$ cat src/rtl/game_pkg.sv
// Shared state codes, hint codes and default parameters for the guessing game.
package game_pkg;

    typedef enum logic [2:0] {
        S_IDLE  = 3'd0,
        S_GREET = 3'd1,
        S_LOAD  = 3'd2,
        S_LATCH = 3'd3,
        S_PLAY  = 3'd4,
        S_WIN   = 3'd5,
        S_LOSE  = 3'd6
    } state_t;

    localparam logic [1:0] HINT_NONE = 2'b00;
    localparam logic [1:0] HINT_HIGH = 2'b01;
    localparam logic [1:0] HINT_LOW  = 2'b10;
    localparam logic [1:0] HINT_EQ   = 2'b11;

    localparam int unsigned DEF_GUESS_W   = 7;
    localparam int unsigned DEF_ROUNDS    = 3;
    localparam int unsigned DEF_MAX_TRIES = 5;
    localparam int unsigned DEF_CLK_HZ    = 1000000;
    localparam int unsigned DEF_TIME_S    = 9;
    localparam int unsigned DEF_BEEP_CYC  = 200000;

    localparam int unsigned TIME_W = 4;

endpackage

$ cat src/rtl/game_ctrl_tick_gen.sv
// One-second tick generator; the first tick lands CLK_HZ cycles after clr drops.
module tick_gen
    import game_pkg::*;
#(
    parameter int unsigned CLK_HZ = DEF_CLK_HZ
) (
    input  logic clk,
    input  logic rst,
    input  logic clr,
    output logic tick
);

    localparam int unsigned CNT_W = (CLK_HZ > 1) ? $clog2(CLK_HZ) : 1;
    localparam logic [CNT_W-1:0] LAST  = CNT_W'(CLK_HZ - 1);
    // Counter restarts at 1 so the registered tick lines up with the CLK_HZ-th cycle.
    localparam logic [CNT_W-1:0] START = (CLK_HZ > 1) ? CNT_W'(1) : '0;

    logic [CNT_W-1:0] r_cnt;
    logic             r_tick;

    // Divider counter with registered tick pulse.
    always_ff @(posedge clk or negedge rst) begin
        if (!rst) begin
            r_cnt  <= '0;
            r_tick <= 1'b0;
        end else if (clr) begin
            r_cnt  <= START;
            r_tick <= (CLK_HZ == 1);
        end else if (r_cnt == LAST) begin
            r_cnt  <= '0;
            r_tick <= 1'b1;
        end else begin
            r_cnt  <= r_cnt + CNT_W'(1);
            r_tick <= 1'b0;
        end
    end

    assign tick = r_tick;

endmodule

$ cat src/rtl/game_ctrl.sv
// Number-guessing game controller: rounds, tries, countdown timer, hints and buzzer.
module game_ctrl
    import game_pkg::*;
#(
    parameter int unsigned GUESS_W   = DEF_GUESS_W,
    parameter int unsigned ROUNDS    = DEF_ROUNDS,
    parameter int unsigned MAX_TRIES = DEF_MAX_TRIES,
    parameter int unsigned CLK_HZ    = DEF_CLK_HZ,
    parameter int unsigned TIME_S    = DEF_TIME_S,
    parameter int unsigned BEEP_CYC  = DEF_BEEP_CYC
) (
    input  logic                          clk,
    input  logic                          rst,
    input  logic                          en,
    input  logic                          start,
    input  logic                          sure,
    input  logic [GUESS_W-1:0]            guess,
    input  logic [GUESS_W-1:0]            rand_num,
    output logic                          rand_st,
    output logic [2:0]                    state,
    output logic [$clog2(ROUNDS+1)-1:0]   round,
    output logic [$clog2(ROUNDS+1)-1:0]   score,
    output logic [3:0]                    time_left,
    output logic [1:0]                    hint,
    output logic                          beep,
    output logic                          win,
    output logic                          lose
);

    localparam int unsigned RND_W  = $clog2(ROUNDS + 1);
    localparam int unsigned TRY_W  = $clog2(MAX_TRIES + 1);
    localparam int unsigned BEEP_W = (BEEP_CYC > 1) ? $clog2(BEEP_CYC) : 1;

    localparam logic [RND_W-1:0]  LAST_RND  = RND_W'(ROUNDS - 1);
    localparam logic [TRY_W-1:0]  MAX_TRY   = TRY_W'(MAX_TRIES);
    localparam logic [BEEP_W-1:0] BEEP_LOAD = BEEP_W'(BEEP_CYC - 1);
    localparam logic [TIME_W-1:0] TIME_LOAD = TIME_W'(TIME_S);

    state_t              r_state, w_state_n;
    logic [RND_W-1:0]    r_round, w_round_n;
    logic [RND_W-1:0]    r_score, w_score_n;
    logic [TRY_W-1:0]    r_tries, w_tries_n;
    logic [TIME_W-1:0]   r_time,  w_time_n;
    logic [1:0]          r_hint,  w_hint_n;
    logic [GUESS_W-1:0]  r_target, w_target_n;
    logic                r_rand_st, r_win, r_lose;
    logic                r_beep;
    logic [BEEP_W-1:0]   r_beep_cnt;
    logic                w_beep_start, w_beep_kill;
    logic                w_tick, w_tick_clr;

    // Divider only runs while a round is being played.
    assign w_tick_clr = (r_state != S_PLAY);

    tick_gen #(
        .CLK_HZ (CLK_HZ)
    ) u_tick_gen (
        .clk  (clk),
        .rst  (rst),
        .clr  (w_tick_clr),
        .tick (w_tick)
    );

    // State and game-data registers.
    always_ff @(posedge clk or negedge rst) begin
        if (!rst) begin
            r_state   <= S_IDLE;
            r_round   <= '0;
            r_score   <= '0;
            r_tries   <= '0;
            r_time    <= '0;
            r_hint    <= HINT_NONE;
            r_target  <= '0;
            r_rand_st <= 1'b0;
            r_win     <= 1'b0;
            r_lose    <= 1'b0;
        end else begin
            r_state   <= w_state_n;
            r_round   <= w_round_n;
            r_score   <= w_score_n;
            r_tries   <= w_tries_n;
            r_time    <= w_time_n;
            r_hint    <= w_hint_n;
            r_target  <= w_target_n;
            r_rand_st <= (w_state_n == S_LOAD);
            r_win     <= (w_state_n == S_WIN);
            r_lose    <= (w_state_n == S_LOSE);
        end
    end

    // Next-state and data-path decisions; en=0 overrides everything at the end.
    always_comb begin
        w_state_n    = r_state;
        w_round_n    = r_round;
        w_score_n    = r_score;
        w_tries_n    = r_tries;
        w_time_n     = r_time;
        w_hint_n     = r_hint;
        w_target_n   = r_target;
        w_beep_start = 1'b0;
        w_beep_kill  = 1'b0;

        case (r_state)
            S_IDLE: begin
                if (en) w_state_n = S_GREET;
            end
            S_GREET: begin
                if (start) begin
                    w_state_n = S_LOAD;
                    w_round_n = '0;
                    w_score_n = '0;
                    w_hint_n  = HINT_NONE;
                end
            end
            S_LOAD: begin
                w_state_n = S_LATCH;
            end
            S_LATCH: begin
                w_target_n = rand_num;
                w_time_n   = TIME_LOAD;
                w_tries_n  = '0;
                w_state_n  = S_PLAY;
            end
            S_PLAY: begin
                // A submitted guess takes precedence over a coincident timeout.
                if (sure) begin
                    if (guess == r_target) begin
                        w_hint_n     = HINT_EQ;
                        w_score_n    = r_score + RND_W'(1);
                        w_beep_start = 1'b1;
                        if (r_round == LAST_RND) begin
                            w_state_n = S_WIN;
                        end else begin
                            w_round_n = r_round + RND_W'(1);
                            w_state_n = S_LOAD;
                        end
                    end else begin
                        w_hint_n  = (guess > r_target) ? HINT_HIGH : HINT_LOW;
                        w_tries_n = r_tries + TRY_W'(1);
                        if (w_tries_n == MAX_TRY) w_state_n = S_LOSE;
                    end
                end else if (w_tick) begin
                    w_time_n = r_time - TIME_W'(1);
                    if (r_time == TIME_W'(1)) w_state_n = S_LOSE;
                end
            end
            S_WIN, S_LOSE: begin
                if (start) begin
                    w_state_n   = S_GREET;
                    w_round_n   = '0;
                    w_score_n   = '0;
                    w_hint_n    = HINT_NONE;
                    w_tries_n   = '0;
                    w_beep_kill = 1'b1;
                end
            end
            default: begin
                w_state_n = S_IDLE;
            end
        endcase

        if ((w_state_n == S_LOSE) && (r_state != S_LOSE)) w_beep_start = 1'b1;

        if (!en) begin
            w_state_n    = S_IDLE;
            w_round_n    = '0;
            w_score_n    = '0;
            w_hint_n     = HINT_NONE;
            w_tries_n    = '0;
            w_beep_start = 1'b0;
            w_beep_kill  = 1'b1;
        end
    end

    // Buzzer: fixed-length pulse on triggers (retriggerable), square wave while in WIN.
    always_ff @(posedge clk or negedge rst) begin
        if (!rst) begin
            r_beep     <= 1'b0;
            r_beep_cnt <= '0;
        end else if (w_beep_kill) begin
            r_beep     <= 1'b0;
            r_beep_cnt <= '0;
        end else if (w_beep_start) begin
            r_beep     <= 1'b1;
            r_beep_cnt <= BEEP_LOAD;
        end else if (r_state == S_WIN) begin
            if (r_beep_cnt == '0) begin
                r_beep     <= ~r_beep;
                r_beep_cnt <= BEEP_LOAD;
            end else begin
                r_beep_cnt <= r_beep_cnt - BEEP_W'(1);
            end
        end else if (r_beep) begin
            if (r_beep_cnt == '0) begin
                r_beep <= 1'b0;
            end else begin
                r_beep_cnt <= r_beep_cnt - BEEP_W'(1);
            end
        end
    end

    assign state     = r_state;
    assign round     = r_round;
    assign score     = r_score;
    assign time_left = r_time;
    assign hint      = r_hint;
    assign rand_st   = r_rand_st;
    assign win       = r_win;
    assign lose      = r_lose;
    assign beep      = r_beep;

endmodule
$ cat config.mk
export PLATFORM = ihp-sg13g2
export DESIGN_NAME = game_ctrl
export DESIGN_NICKNAME = d
export VERILOG_FILES = /design/src/rtl/game_pkg.sv /design/src/rtl/game_ctrl_tick_gen.sv /design/src/rtl/game_ctrl.sv
export SDC_FILE = /design/constraint.sdc
export NUM_CORES = 1
export LEC_CHECK = 0
export ABC_CLOCK_PERIOD_IN_PS = 1500
export BUFFER_PORTS_ARGS = -buffer_cell sg13g2_buf_2
export CELL_PAD_IN_SITES_DETAIL_PLACEMENT = 1
export CELL_PAD_IN_SITES_GLOBAL_PLACEMENT = 1
export CORE_ASPECT_RATIO = 1.25
export CORE_MARGIN = 17
export CORE_UTILIZATION = 43
export DETAILED_ROUTE_END_ITERATION = 6
export PLACE_DENSITY_LB_ADDON = 0.15
export SLEW_MARGIN = 20
export SYNTH_ARGS = -nofsm -noshare
export SYNTH_HDL_FRONTEND = slang
export SYNTH_SLANG_ARGS = --single-unit
$ cat constraint.sdc
create_clock -name clk -period 1.5 [get_ports clk]
set_input_delay 0.375 -clock clk [delete_from_list [all_inputs] [get_ports clk]]
set_output_delay 0.375 -clock clk [all_outputs]
set_load 0.005 [all_outputs]
## Yosys cells after proc, flatten, opt, wreduce, memory -nomap -nowiden

Index checks and enable logic that the tools add are counted.

- Flip-flop bits (word level): 66
- Output and inout bits: 17
- Logic and storage cells: 122
- Input port bits: 19

- Reductions and logical operators: 13
- Add/sub/neg operators: 6
- Eq/ne operators: 29
- Multiplexer cells: 58
- $lt $le $gt $ge: 1
- Bitwise gates (word level): 1

Operator list:

| kind | count |
|---|---|
| $mux 18 | 6 |
| $mux 3 | 14 |
| $mux 20 | 2 |
| $mux 2 | 12 |
| $eq 3x3->1 const B | 7 |
| $ne 3x3->1 const B | 7 |
| $add 20x1->20 const B | 1 |
| $eq 20x20->1 const B | 1 |
| $logic_not 18->1 | 1 |
| $pmux 3 s6 | 1 |
| $sub 18x1->18 const B | 1 |
| $mux 1 | 16 |
| $pmux 2 s2 | 3 |
| $eq 3x2->1 const B | 3 |
| $pmux 3 s3 | 1 |
| $mux 4 | 2 |
| $pmux 4 s2 | 1 |
| $reduce_and 4->1 | 2 |
| $eq 7x7->1 | 1 |
| $gt 7x7->1 | 1 |
| $ne 3x2->1 const B | 2 |
| $reduce_and 3->1 | 2 |
| $reduce_and 5->1 | 1 |
| $add 2x1->2 const B | 2 |
| 18 further kinds | 18 |

## Longest topological paths before layout

Gate-level depths: netlist of run 1.

- Depth in word-level cells: 12
- Depth in mapped cells: 9
- Gate-level depth less buffers: 6

## Hierarchy

From an unflattened synthesis of run 1, not the netlist that was laid out.

- Cells, all modules: 408
- Area total of the unflattened synthesis: 6704.1 sq um

Modules (own cells, without submodules):

| module | cells each | sequential area each (sq um) | area each (sq um) | instances |
|---|---|---|---|---|
| game_ctrl | 307 | 2204.5 | 4886.0 | 1 |
| tick_gen | 101 | 1028.8 | 1818.0 | 1 |

## Least setup slack after synthesis of run 1

OpenSTA, ideal clock, no wires.

- Path kind: input to register
- From: input port guess[4]
- To: register r_rand_st (netlist: rand_st)
- Arrival time: 1351 ps
- Cell stages on the path: 7
- Setup slack: 28 ps
- Data required time: 1379 ps
- Setup time: 121 ps
- Path buffers: 1
- Cell sequence: xor2_1 > nor4_1 > buf_2 > and3_1 > o21ai_1 > a221oi_1 > and4_1

- Cells in the longest elaborated chain, start to end: 6

Ends and longest elaborated chain:

| element | RTL line | source |
|---|---|---|
| start: declaration | game_ctrl.sv:17 | `input logic [GUESS_W-1:0] guess,` |
| $eq 7x7->1 | game_ctrl.sv:127 | `if (guess == r_target) begin` |
| $mux 3 | game_ctrl.sv:127 |  |
| $mux 3 | game_ctrl.sv:126 | `if (sure) begin` |
| $pmux 3 s6 | game_ctrl.sv:103 | `case (r_state)` |
| $mux 3 | game_ctrl.sv:164 | `if (!en) begin` |
| $eq 3x2->1 | game_ctrl.sv:85 | `r_rand_st <= (w_state_n == S_LOAD);` |
| end signal: assignment | game_ctrl.sv:85 |  |
| end: declaration | game_ctrl.sv:46 | `logic r_rand_st, r_win, r_lose;` |

Every way passes these cells.
A chain may end at the register's enable or synchronous reset.

## Final worst setup path of run 1

- From: register u_tick_gen.r_cnt[0]
- To: register u_tick_gen.r_cnt[13]

- Cells in the longest elaborated chain, start to end: 3
- Elaborated cells between the ends (all ways): 4
- Those cells by class: add/sub: 1; eq/ne: 1; mux: 2

Ends and longest elaborated chain:

| element | RTL line | source |
|---|---|---|
| start: declaration | game_ctrl_tick_gen.sv:18 | `logic [CNT_W-1:0] r_cnt;` |
| start signal: assignment | game_ctrl_tick_gen.sv:33 | `r_cnt <= r_cnt + CNT_W'(1);` |
| $add 20x1->20 or $eq 20x20->1 (tied branches) | game_ctrl_tick_gen.sv:33, game_ctrl_tick_gen.sv:29 |  |
| $mux 20 (*) | game_ctrl_tick_gen.sv:29 | `end else if (r_cnt == LAST) begin` |
| $mux 20 (*) | game_ctrl_tick_gen.sv:26 | `end else if (clr) begin` |

Mark *: on every way between the ends. The rest lies on a longest branch, timed or not.

==> results by group, run 1 <==
Die
  – Row Count: 36
  – Total die area: 25700 um2
  – Die width: 147 um
  – CORE AREA: 15300 um2
  – Starting Density: between 40% and 50%
  – Die Height: 175 um
  – Tap cells: 0
  – Io pins: 36

Drt
  – DRC Markers: 0
  – First-pass detailed-route iteration total: 4
  – DR WL/cell: 24.6 um
  – Wirelength, routed: between 10 and 15 mm
  – Avg Vias per Cell: around 6
  – Routed Antenna Nets: 0
  – Initial drt markers: 192
  – Via count: between 3k and 4k

Pwr
  – Peak supply drop: between 4 and 5 mV
  – P_leak: around 440 nW
  – Pwr Density: around 570 nW/um2

Run
  – Max-cap viol count: 0

Yosys
  – Yosys cell types: 33
  – Mean Syn Cell Area: 15.8 um2
  – Synth Instances: 433
  – Syn. warnings: 1
  – Sequential area share after synthesis: 47.3%
  – Post-synth net total: 452
  – Synth Register Bits: 66
  – Syn Std Cell Area: 6840 um2

Timing
  – Tmin final: 1420 ps
  – Min Hold Slack: ~200 ps
  – Final slew viol count: 0
  – Final Hold Fails: 0
  – Tcrit/Tclk final: a little over nine tenths
  – Worst Skew: 3.78 ps
  – Slew @ Worst Pin: approximately 310 ps
  – Max-fanout violation count: 1
  – Final WS setup: slightly above 80 ps
  – Headroom to the max-slew limit: 87.5%
  – Final setup vio count: 0
  – Achievable Freq: 0.705 GHz

Worst setup path
  – R2R Setup Slk: approximately 80 ps
  – WP data required: approximately 1700 ps
  – Crit start category: flip-flop
  – CP Capture Type: flip-flop
  – Worst R2R End: u_tick_gen.r_cnt[13]$_DFF_PN0_
  – Worst r2r path cells: 8
  – Worst-path fanout max: 5
  – Critical path arrival: 1630 ps
  – Critical setup path kind: reg -> reg
  – R2R Path Start: u_tick_gen.r_cnt[0]$_DFF_PN0_

Clock network
  – CTS tree: done
  – Hold_buf cts: 0
  – CTS buffer count: 17
  – H-tree levels: 4
  – Clk sink count: 66
  – Skew-Pair Late Insertion Delay: 330 ps
  – Clock Path Buffers: 2
  – Clk root buf: buf_4
  – Clk slew on worst S/H paths: 30 ps

Global routing
  – Grt ovf: 0
  – Vias in the first global route: 3562
  – All-layer global routing usage: between 7 and 8%
  – First-pass GRT wire length: ~22 mm
  – Largest net degree at the start of global routing: 17
  – Initial antenna violation count: 0

Placement
  – DP Wirelength: 10.6 mm
  – Pre-CTS setup slack: -127 ps
  – Placed cell area: 7480 um2
  – Input/output buffers: 35
  – Final RePlAce weighted congestion: 0.476
  – Placed insts: ~520

Outcome
  – Violated checks: fanout limit
  – Outcome: finished with violations

Hold path
  – WHS Path Cells: 3
  – WHS Endpoint: r_target[6]$_DFFE_PN0P_
  – Hold wc startpoint: rand_num[6]
  – Hold Path Class: in -> reg

Cells and area
  – Final cell area excluding filler cells: 8030 um2
  – Leading cell type in the layout, fill and taps excluded: dfrbpq_1
  – Antenna Cells: 0
  – Final Non-Filler Cells: 553
  – Share of cells above drive strength 1: 14.3%
  – Most frequent cells in the layout: dfrbpq_1 (65), buf_1 (62), nor2_1 (48)
  – Synth-to-layout area growth: 17.5%
  – Layout Nets: 560
  – Final Core Density: 52.6%
-- synth_stat cells --
library cell,n,share of area (%)
nand3b_1,5,0.93
a22oi_1,4,0.63
nand4_1,5,0.80
a21o_1,7,1.3
nand2b_2,1,0.21
buf_1,10,1.1
nand2_1,34,3.6
or3_1,2,0.37
or2_1,4,0.53
and3_1,4,0.74
nor2_1,48,5.1
a21oi_2,3,0.64
nor3_2,1,0.24
xnor2_1,10,2.1
buf_4,3,0.64
xor2_1,22,4.7
o21ai_1,32,4.2
and2_1,17,2.3
nor3_1,15,2.0
or4_1,2,0.42
buf_8,1,0.35
nor4_1,13,2.1
nand2b_1,11,1.5
nor2b_1,6,0.80
and4_1,4,0.85
a21oi_1,28,3.7
nand3_1,18,2.4
buf_2,8,1.1
a221oi_1,12,2.5
inv_1,27,2.1
mux2_1,7,1.9
dfrbpq_1,66,47
nor4_2,3,0.96
-- state kept, by name, summed over array words and instances, names as in the netlist --
| signal | count |
|---|---|
| state | 3 |
| r_target | 7 |
| rand_st | 1 |
| r_tries | 3 |
| hint | 2 |
| win | 1 |
| time_left | 4 |
| score | 2 |
| u_tick_gen.r_cnt | 20 |
| round | 2 |
| lose | 1 |
| r_beep_cnt | 18 |
| beep | 1 |
| u_tick_gen.tick | 1 |
-- metal layers --
metal	vias to the layer above	track usage, %	routed length [um]
Metal1	1779	-	-
Metal2	1492	19.5	7700
Metal3	52	10.9	5540
Metal4	0	0.248	362
Metal5	-	0	0
-- where the power goes --
part           internal, mW  switching, mW
clock                 0.831          0.529
combinational         0.249          0.290
sequential             2.58         0.0937
-- metrics by stage --
step / power [mW] / TNS [ps]
floorplan: 2.99 / 0
global placement: 3.19 / -851
detailed placement: 3.22 / -1350
CTS: 4.59 / 0
global route: 4.76 / -6.27
finish: 4.57 / 0
-- worst max-delay path: stages (launching register included) --
cell and delay, ps:
dfrbpq_1 230, and4_2 230, nand4_1 150, buf_1 100
buf_1 100, nor3_1 210, nand2b_1 110, xor2_1 110
nor2_1 50
-- cells by family after synthesis --
kind of cell / share of synthesized area [%]
AND/OR/NAND/NOR: 25.7
multiplexers: 1.86
buffers and inverters: 5.25
AO/OA/AOI/OAI: 13.1
flip-flops: 47.3
XOR/XNOR: 6.79
-- cell type report --
cell class | instances | area, um2
sequential | 66 | 3240
inverter | 27 | 147
timing repair buffer | 111 | 914
multi-input combinational | 318 | 3270
clock inverter | 14 | 76.2
clock buffer | 17 | 392
fill | 1074 | 7250
-- worst max path at each step --
stage                                              from                             end  depth (start not counted)
after floorplan                                guess[4]               rand_st$_DFF_PN0_                          7
after global placement                         guess[4]               rand_st$_DFF_PN0_                          8
after detailed placement                       guess[4]                   win$_DFF_PN0_                          9
after CTS                    r_beep_cnt[13]$_DFFE_PN0P_      r_beep_cnt[13]$_DFFE_PN0P_                          8
after global routing      u_tick_gen.r_cnt[0]$_DFF_PN0_  u_tick_gen.r_cnt[13]$_DFF_PN0_                          8
final                     u_tick_gen.r_cnt[0]$_DFF_PN0_  u_tick_gen.r_cnt[13]$_DFF_PN0_                          8
-- what timing repair did --
item                                    in CTS  in global routing
setup buffers                                0                  6
endpoints found under the setup margin       0                 24
resized for setup                            0                  8
(Power assumes the default switching activity.)
==> inputs of run 2 (changes only) <==
--- a/config.mk
+++ b/config.mk
@@ -5,15 +5,17 @@
 export SDC_FILE = /design/constraint.sdc
 export NUM_CORES = 1
 export LEC_CHECK = 0
+export ABC_AREA = 1
 export ABC_CLOCK_PERIOD_IN_PS = 1500
 export BUFFER_PORTS_ARGS = -buffer_cell sg13g2_buf_2
 export CELL_PAD_IN_SITES_DETAIL_PLACEMENT = 1
 export CELL_PAD_IN_SITES_GLOBAL_PLACEMENT = 1
 export CORE_ASPECT_RATIO = 1.25
 export CORE_MARGIN = 17
-export CORE_UTILIZATION = 43
+export CORE_UTILIZATION = 42
 export DETAILED_ROUTE_END_ITERATION = 6
 export PLACE_DENSITY_LB_ADDON = 0.15
+export SKIP_LAST_GASP = 1
 export SLEW_MARGIN = 20
 export SYNTH_ARGS = -nofsm -noshare
 export SYNTH_HDL_FRONTEND = slang
==> results by group, run 2 <==
Worst setup path
  – CP Cell Sequence: nand3_1 -> nor2b_2 -> nand2_2 -> buf_1 -> buf_1 -> buf_1 -> buf_1 -> buf_1 -> buf_1 -> buf_1 -> buf_1 -> buf_1 -> buf_1 -> buf_1 -> buf_1 -> buf_1 -> buf_1 -> buf_1 -> buf_1 -> inv_1 -> nor2_1 -> nor3_1
  – CP most frequent cell: buf_1
  – Max incr delay on CP: 180 ps (-50 ps)
  – Slowest-stage cell, CP: dfrbpq_1
  – Crit start category: flip-flop
  – Worst-path fanout max: 2 (-3)
  – WP data required: 1710 ps (about the same)
  – Critical path arrival: 2020 ps (+390 ps)
  – Worst r2r path cells: 22 (+14)
  – CP Capture Type: flip-flop
  – Critical setup path kind: reg -> reg

Cells and area
  – Synth-to-layout area growth: 35.5%
  – Final Non-Filler Cells: 690 (+25%)
  – Most frequent cells in the layout: buf_1 (156), inv_1 (72), dfrbpq_1 (63)
  – Fillers: 1117 (+4.0%)
  – Share of cells above drive strength 1: 17.8% (+3.5 points)
  – Largest Register: u_tick_gen.r_cnt
  – Layout Nets: 696 (+24%)
  – Final Core Density: 58.1% (+5.5 points)
  – Largest register FFs: 20 (unchanged)
  – Largest regs: u_tick_gen.r_cnt: 20 flops, r_beep_cnt: 18 flops, r_target: 7 flops
  – Final cell area excluding filler cells: 8720 um2 (+8.6%)
  – Leading cell type in the layout, fill and taps excluded: buf_1
  – Antenna Cells: 0 (unchanged)

Timing
  – Tmin final: 1810 ps (+392 ps)
  – Final slew viol count: 0 (unchanged)
  – Min Hold Slack: 206 ps (+2.11 ps)
  – Final Hold Fails: 0 (unchanged)
  – Max-fanout violation count: 1 (unchanged)
  – Setup TNS: -7480 ps (-7480 ps)
  – Slew @ Worst Pin: 259 ps (-53.4 ps)
  – RSZ-0062 raised after global routing: true
  – Achievable Freq: 0.552 GHz (-22%)
  – Worst Skew: 8.38 ps (+4.60 ps)
  – Headroom to the max-slew limit: 89.7% (+2.1 points)
  – Final WS setup: -310 ps (-392 ps)
  – Final setup vio count: 31 (+31)
  – Tcrit/Tclk final: 121% (+26 points)

Yosys
  – Syn Std Cell Area: 6440 um2 (-5.8%)
  – Top cell type's share of synthesized area: 50.2% (+2.9 points)
  – Top post-synthesis cells by count: nand2_1 (71), dfrbpq_1 (66), inv_1 (64)
  – Synth Flop Type: dfrbpq_1
  – Synth Instances: 453 (+4.6%)
  – Mean Syn Cell Area: 14.2 um2 (-10%)
  – Synth Register Bits: 66 (unchanged)
  – Synth top area cells: dfrbpq_1 (50%), nand2_1 (8.0%), nand3_1 (6.9%)
  – Sequential area share after synthesis: 50.2% (+2.9 points)
  – Syn. warnings: 1 (unchanged)
  – Yosys cell types: 27 (-18%)
  – Post-synth net total: 472 (+4.4%)
  – Top-count cell post-synth: nand2_1
  – Area leader, netlist: dfrbpq_1

Placement
  – DP Wirelength: 10.9 mm (+2.5%)
  – Input/output buffers: 35 (unchanged)
  – Placed insts: 608 (+18%)
  – Pre-CTS setup slack: -616 ps (-489 ps)
  – Final RePlAce weighted congestion: 0.478 (+0.38%)
  – Placed cell area: 7690 um2 (+2.8%)

Drt
  – Via count: 3805 (+15%)
  – Initial drt markers: 207 (+7.8%)
  – Routed Antenna Nets: 0 (unchanged)
  – DRC Markers: 0 (unchanged)
  – WL Metal3: 5.45 mm (-1.6%)
  – Avg Vias per Cell: 5.51 (-8.2%)
  – Metal4 WL: 787 um (+120%)
  – First-pass detailed-route iteration total: 4 (unchanged)
  – Wirelength, routed: 15.4 mm (+13%)
  – WL Metal2: 9.11 mm (+18%)
  – DR WL/cell: 22.3 um (-9.2%)
  – Top sig layer: Metal5

Die
  – Total die area: 25000 um2 (-2.8%)
  – Die width: 145 um (-1.4%)
  – Tap cells: 0 (unchanged)
  – Starting Density: 42.9% (-1.9 points)
  – Row Count: 36 (unchanged)
  – Io pins: 36 (unchanged)
  – Die Height: 172 um (-1.5%)
  – CORE AREA: 15000 um2 (-1.7%)

Clock network
  – Clock Path Buffers: 2 (unchanged)
  – Clk slew on worst S/H paths: 30 ps (about the same)
  – Hold_buf cts: 0 (unchanged)
  – CTS buffer count: 17 (unchanged)
  – Clk sink count: 66 (unchanged)
  – Skew-Pair Late Insertion Delay: 340 ps (about the same)
  – H-tree levels: 4 (unchanged)
  – CTS tree: done
  – Clk root buf: buf_4

Pwr
  – Pwr Density: 639 nW/um2 (+12%)
  – Post-layout power: 5.57 mW (+22%)
  – Peak supply drop: 6.71 mV (+40%)
  – P_leak: 355 nW (-19%)

Run
  – Max-cap viol count: 0 (unchanged)

Global routing
  – Initial antenna violation count: 0 (unchanged)
  – First-pass GRT wire length: 23.9 mm (+9.1%)
  – Grt ovf: 0 (unchanged)
  – Largest net degree at the start of global routing: 17 (unchanged)
  – All-layer global routing usage: 8.52% (+1.1 points)
  – Vias in the first global route: 3823 (+7.3%)

Hold path
  – WHS Path Cells: 3 (unchanged)
  – Hold Path Class: in -> reg

Outcome
  – Violated checks: fanout limit, setup timing
  – Outcome: finished with violations
run 2: cell count changes in the layout (fill, tap and decap cells not counted), moves of 13 or more:
cell	previous run	this run
nand3_1	18	49
nand2_1	34	62
inv_1	41	72
xor2_1	22	1
nor2_2	0	13
buf_1	62	156
and2_1	17	3
run 2: metal layers:
metal   track usage [%]  up-vias
Metal1                -     1991
Metal2             25.4     1719
Metal4           0.0769        6
Metal5                0        -
Metal3             10.8       89
run 2: path summary, 6_finish.rpt:
check	from	to	slack [ps]
worst max-delay path	u_tick_gen.r_cnt[2]$_DFF_PN0_	u_tick_gen.r_cnt[5]$_DFF_PN0_	-310
worst min-delay path	rand_num[4]	r_target[4]$_DFFE_PN0P_	210
worst max register to register	u_tick_gen.r_cnt[2]$_DFF_PN0_	u_tick_gen.r_cnt[5]$_DFF_PN0_	-310
worst min register to register	hint[1]$_DFFE_PN0P_	hint[1]$_DFFE_PN0P_	290
max in group asynchronous	rst	u_tick_gen.r_cnt[13]$_DFF_PN0_	820
min in group asynchronous	rst	r_tries[2]$_DFFE_PN0P_	400
run 2: kinds of logic after synthesis:
logic type / after synthesis / synth area share, %
AOI/OAI and AO/OA: 55 / 8.06
xor gates and xnor gates: 9 / 2.03
buffers and inverters: 71 / 6.45
DFF: 66 / 50.2
muxes: 3 / 0.846
and+or+nand+nor: 249 / 32.4
run 2: critical path, delay by kind of cell (launching register included):
kind                   cells  cell delay (ps)
AND/OR/NAND/NOR            5              390
buffers and inverters     17             1090
flip-flops                 1              180
run 2: what timing repair did:
item / CTS / global route
pin swaps: 10 / 9
gates resized for setup: 11 / 34
setup endpoints to repair: 29 / 43
setup buffers: 23 / 43
hold endpoints to repair: 0 / 0
run 2: area by class of cell:
type                            count  area (um2)  share of cell area [%]
Clock buffer                       18         399                    4.58
Timing Repair Buffer              212        1710                    19.6
Clock inverter                     14        76.2                   0.874
Sequential cell                    66        3240                    37.1
Multi-Input combinational cell    316        2930                    33.6
Inverter                           64         363                    4.16
run 2: power breakdown:
group	switching, mW	total (mW)	internal [mW]
Clock	0.536	1.37	0.839
Sequential	0.143	2.97	2.82
Combinational	0.648	1.23	0.582
==> inputs of run 3 (changes only) <==
--- a/config.mk
+++ b/config.mk
@@ -13,8 +13,9 @@
 export CORE_ASPECT_RATIO = 1.25
 export CORE_MARGIN = 17
 export CORE_UTILIZATION = 42
+export CTS_BUF_LIST = sg13g2_buf_16
 export DETAILED_ROUTE_END_ITERATION = 6
-export PLACE_DENSITY_LB_ADDON = 0.15
+export PLACE_DENSITY_LB_ADDON = 0.1
 export SKIP_LAST_GASP = 1
 export SLEW_MARGIN = 20
 export SYNTH_ARGS = -nofsm -noshare
==> results by group, run 3 (synthesis results as in run 2) <==
Die
  – Io pins: 36 (unchanged)
  – Tap cells: 0 (unchanged)
  – Die width: 145 um (unchanged)
  – CORE AREA: 15000 um2 (unchanged)
  – Starting Density: 42.9% (unchanged)
  – Total die area: 25000 um2 (unchanged)
  – Row Count: 36 (unchanged)
  – Die Height: 172 um (unchanged)

Global routing
  – Vias in the first global route: 3765 (-1.5%)
  – Largest net degree at the start of global routing: 17 (unchanged)
  – Grt ovf: 0 (unchanged)
  – All-layer global routing usage: 8.33% (-0.19 points)
  – Initial antenna violation count: 0 (unchanged)
  – First-pass GRT wire length: 23.5 mm (-1.7%)

Outcome
  – Violated checks: fanout limit, setup timing
  – Outcome: finished with violations

Cells and area
  – Largest register FFs: 20 (unchanged)
  – Synth-to-layout area growth: 39.1%
  – Most frequent cells in the layout: buf_1 (120), inv_1 (73), nand2_1 (63), dfrbpq_1 (63), nand3_1 (49)
  – Final Non-Filler Cells: 660 (-4.3%)
  – Footprint of the multi-input gates: 2920 um2 (-0.43%)
  – Register Area: 3240 um2 (unchanged)
  – Largest regs: u_tick_gen.r_cnt: 20 flops, r_beep_cnt: 18 flops, r_target: 7 flops
  – Antenna Cells: 0 (unchanged)
  – Leading cell type in the layout, fill and taps excluded: buf_1
  – Largest Register: u_tick_gen.r_cnt
  – Share of cells above drive strength 1: 19.2% (+1.4 points)
  – Fillers: 1081 (-3.2%)
  – Layout Nets: 667 (-4.2%)

Worst setup path
  – CP most frequent cell: nand3_1
  – Slowest-stage cell, CP: nand3_1
  – Critical path arrival: 1900 ps (-120 ps)
  – Critical setup path kind: in -> reg
  – Worst path bufs/invs: 5 (-12)
  – Worst-path fanout max: 3 (+1)
  – WP data required: 1600 ps (-110 ps)
  – Top delay family on crit path: simple AND/OR/NAND/NOR gates
  – CP Capture Type: flip-flop
  – CP Cell Sequence: buf_2 -> xnor2_1 -> nand3_1 -> nor2b_2 -> nand3_1 -> buf_1 -> buf_1 -> nand3_1 -> a21oi_1 -> nor2_2 -> nand2_2 -> nand3_1 -> nor2_2 -> nand2_2 -> buf_2 -> buf_2 -> nand3_1 -> nand2_1
  – Max incr delay on CP: 160 ps (-20 ps)
  – Crit start category: input port

Drt
  – DR WL/cell: 22.0 um (-1.7%)
  – Avg Vias per Cell: 5.48 (-0.54%)
  – First-pass detailed-route iteration total: 4 (unchanged)
  – DRC Markers: 0 (unchanged)
  – Via count: 3620 (-4.9%)
  – Wirelength, routed: 14.5 mm (-5.9%)
  – Initial drt markers: 175 (-15%)
  – Routed Antenna Nets: 0 (unchanged)

Pwr
  – Pwr Density: 731 nW/um2 (+14%)
  – Peak supply drop: 12.8 mV (+91%)
  – Sw Ratio: 22.4% (-1.4 points)
  – Power share of the combinational group: 19.1% (-3.0 points)
  – Psw: 1.46 mW (+10%)
  – Int Pwr: 5.08 mW (+20%)
  – P_leak: 361 nW (+1.8%)
  – Clock power frac: 35.5% (+11 points)
  – Sequential power share: 45.4% (-7.9 points)

Placement
  – Placed insts: 599 (-1.5%)
  – Final RePlAce weighted congestion: 0.475 (-0.59%)
  – Input/output buffers: 35 (unchanged)
  – DP Wirelength: 10.7 mm (-1.8%)

Clock network
  – Hold_buf cts: 0 (unchanged)
  – H-tree levels: 4 (unchanged)
  – Clk sink count: 66 (unchanged)
  – Clk slew on worst S/H paths: 20 ps (about the same)
  – Clk root buf: buf_16
  – CTS buffer count: 17 (unchanged)
  – Skew-Pair Late Insertion Delay: 210 ps (-130 ps)
  – CTS tree: done
  – Clock Path Buffers: 2 (unchanged)

Timing
  – RSZ-0062 raised after global routing: true
  – Setup TNS: -5710 ps (+1770 ps)
  – Final Hold Fails: 0 (unchanged)
  – Max-fanout violation count: 1 (unchanged)
  – Slew @ Worst Pin: 248 ps (-11.4 ps)
  – Tcrit/Tclk final: 120% (-0.30 points)
  – Headroom to the max-slew limit: 90.1% (+0.46 points)
  – Tmin final: 1810 ps (-4.57 ps)
  – Final WS setup: -306 ps (+4.57 ps)
  – Final setup vio count: 25 (-19%)
  – Achievable Freq: 0.554 GHz (+0.25%)
  – Final slew viol count: 0 (unchanged)
  – Worst Skew: 5.37 ps (-3.01 ps)

Hold path
  – Hold Path Class: reg -> reg

Run
  – Max-cap viol count: 0 (unchanged)
-- run 3: power groups by stage --
stage	registers, mW	logic (mW)	clock network (mW)
2_1_floorplan	2.96	0.682	0
3_3_place_gp	2.98	1.07	0
3_5_place_dp	2.99	1.13	0
4_1_cts	2.97	1.19	2.36
5_1_grt	3.00	1.41	2.44
6_report	2.97	1.25	2.33
-- run 3: path summary, 6_finish.rpt --
| check | start | end | slack, ps | cells past startpoint |
|---|---|---|---|---|
| setup / recovery | guess[6] | r_beep_cnt[17]$_DFFE_PN0P_ | -310 | 18 |
| hold / removal | hint[1]$_DFFE_PN0P_ | hint[1]$_DFFE_PN0P_ | 290 | 2 |
| setup reg to reg | r_beep_cnt[0]$_DFFE_PN0P_ | beep$_DFFE_PN0P_ | -300 | 16 |
| hold reg to reg | hint[1]$_DFFE_PN0P_ | hint[1]$_DFFE_PN0P_ | 290 | 2 |
| max in group asynchronous | rst | r_beep_cnt[0]$_DFFE_PN0P_ | 660 | 3 |
| min in group asynchronous | rst | time_left[0]$_DFFE_PN0P_ | 530 | 2 |
-- run 3: cell type report --
class	instances	area share, %
clock buffers	17	8.61
multi-input cells	316	32.6
inverters	64	3.99
repair buffers	183	17.7
clock inverters	14	0.851
flip-flops and latches	66	36.2
-- run 3: layer usage --
| metal | track usage (%) | wire [um] |
|---|---|---|
| Metal2 | 24.2 | 8750 |
| Metal5 | 0 | 0 |
| Metal3 | 11.1 | 5360 |
| Metal4 | 0 | 384 |
-- run 3: repair_timing --
| action | 4_1_cts | 5_1_grt |
|---|---|---|
| endpoints found under the setup margin | 27 | 39 |
| gates resized for setup | 13 | 39 |
| setup buffers | 15 | 19 |
| pin swaps | 11 | 21 |
-- run 3: tightest hold or removal path, cell delays in order, from the launching register on --
cell and delay [ps]:
dfrbpq_1 170, nand2_1 40, o21ai_1 40
-- run 3: per-stage QoR --
stage	hold slack [ps]	instance area (um2)	setup WS [ps]	utilization, %	power (mW)
detailed placement	283	7630	-587	50.8	4.11
CTS	290	8640	-307	57.5	6.52
global route	320	8950	-504	59.6	6.85
floorplan	259	6460	-310	-	3.65
global placement	278	7630	-461	50.8	4.04
finish	286	8950	-306	59.6	6.54
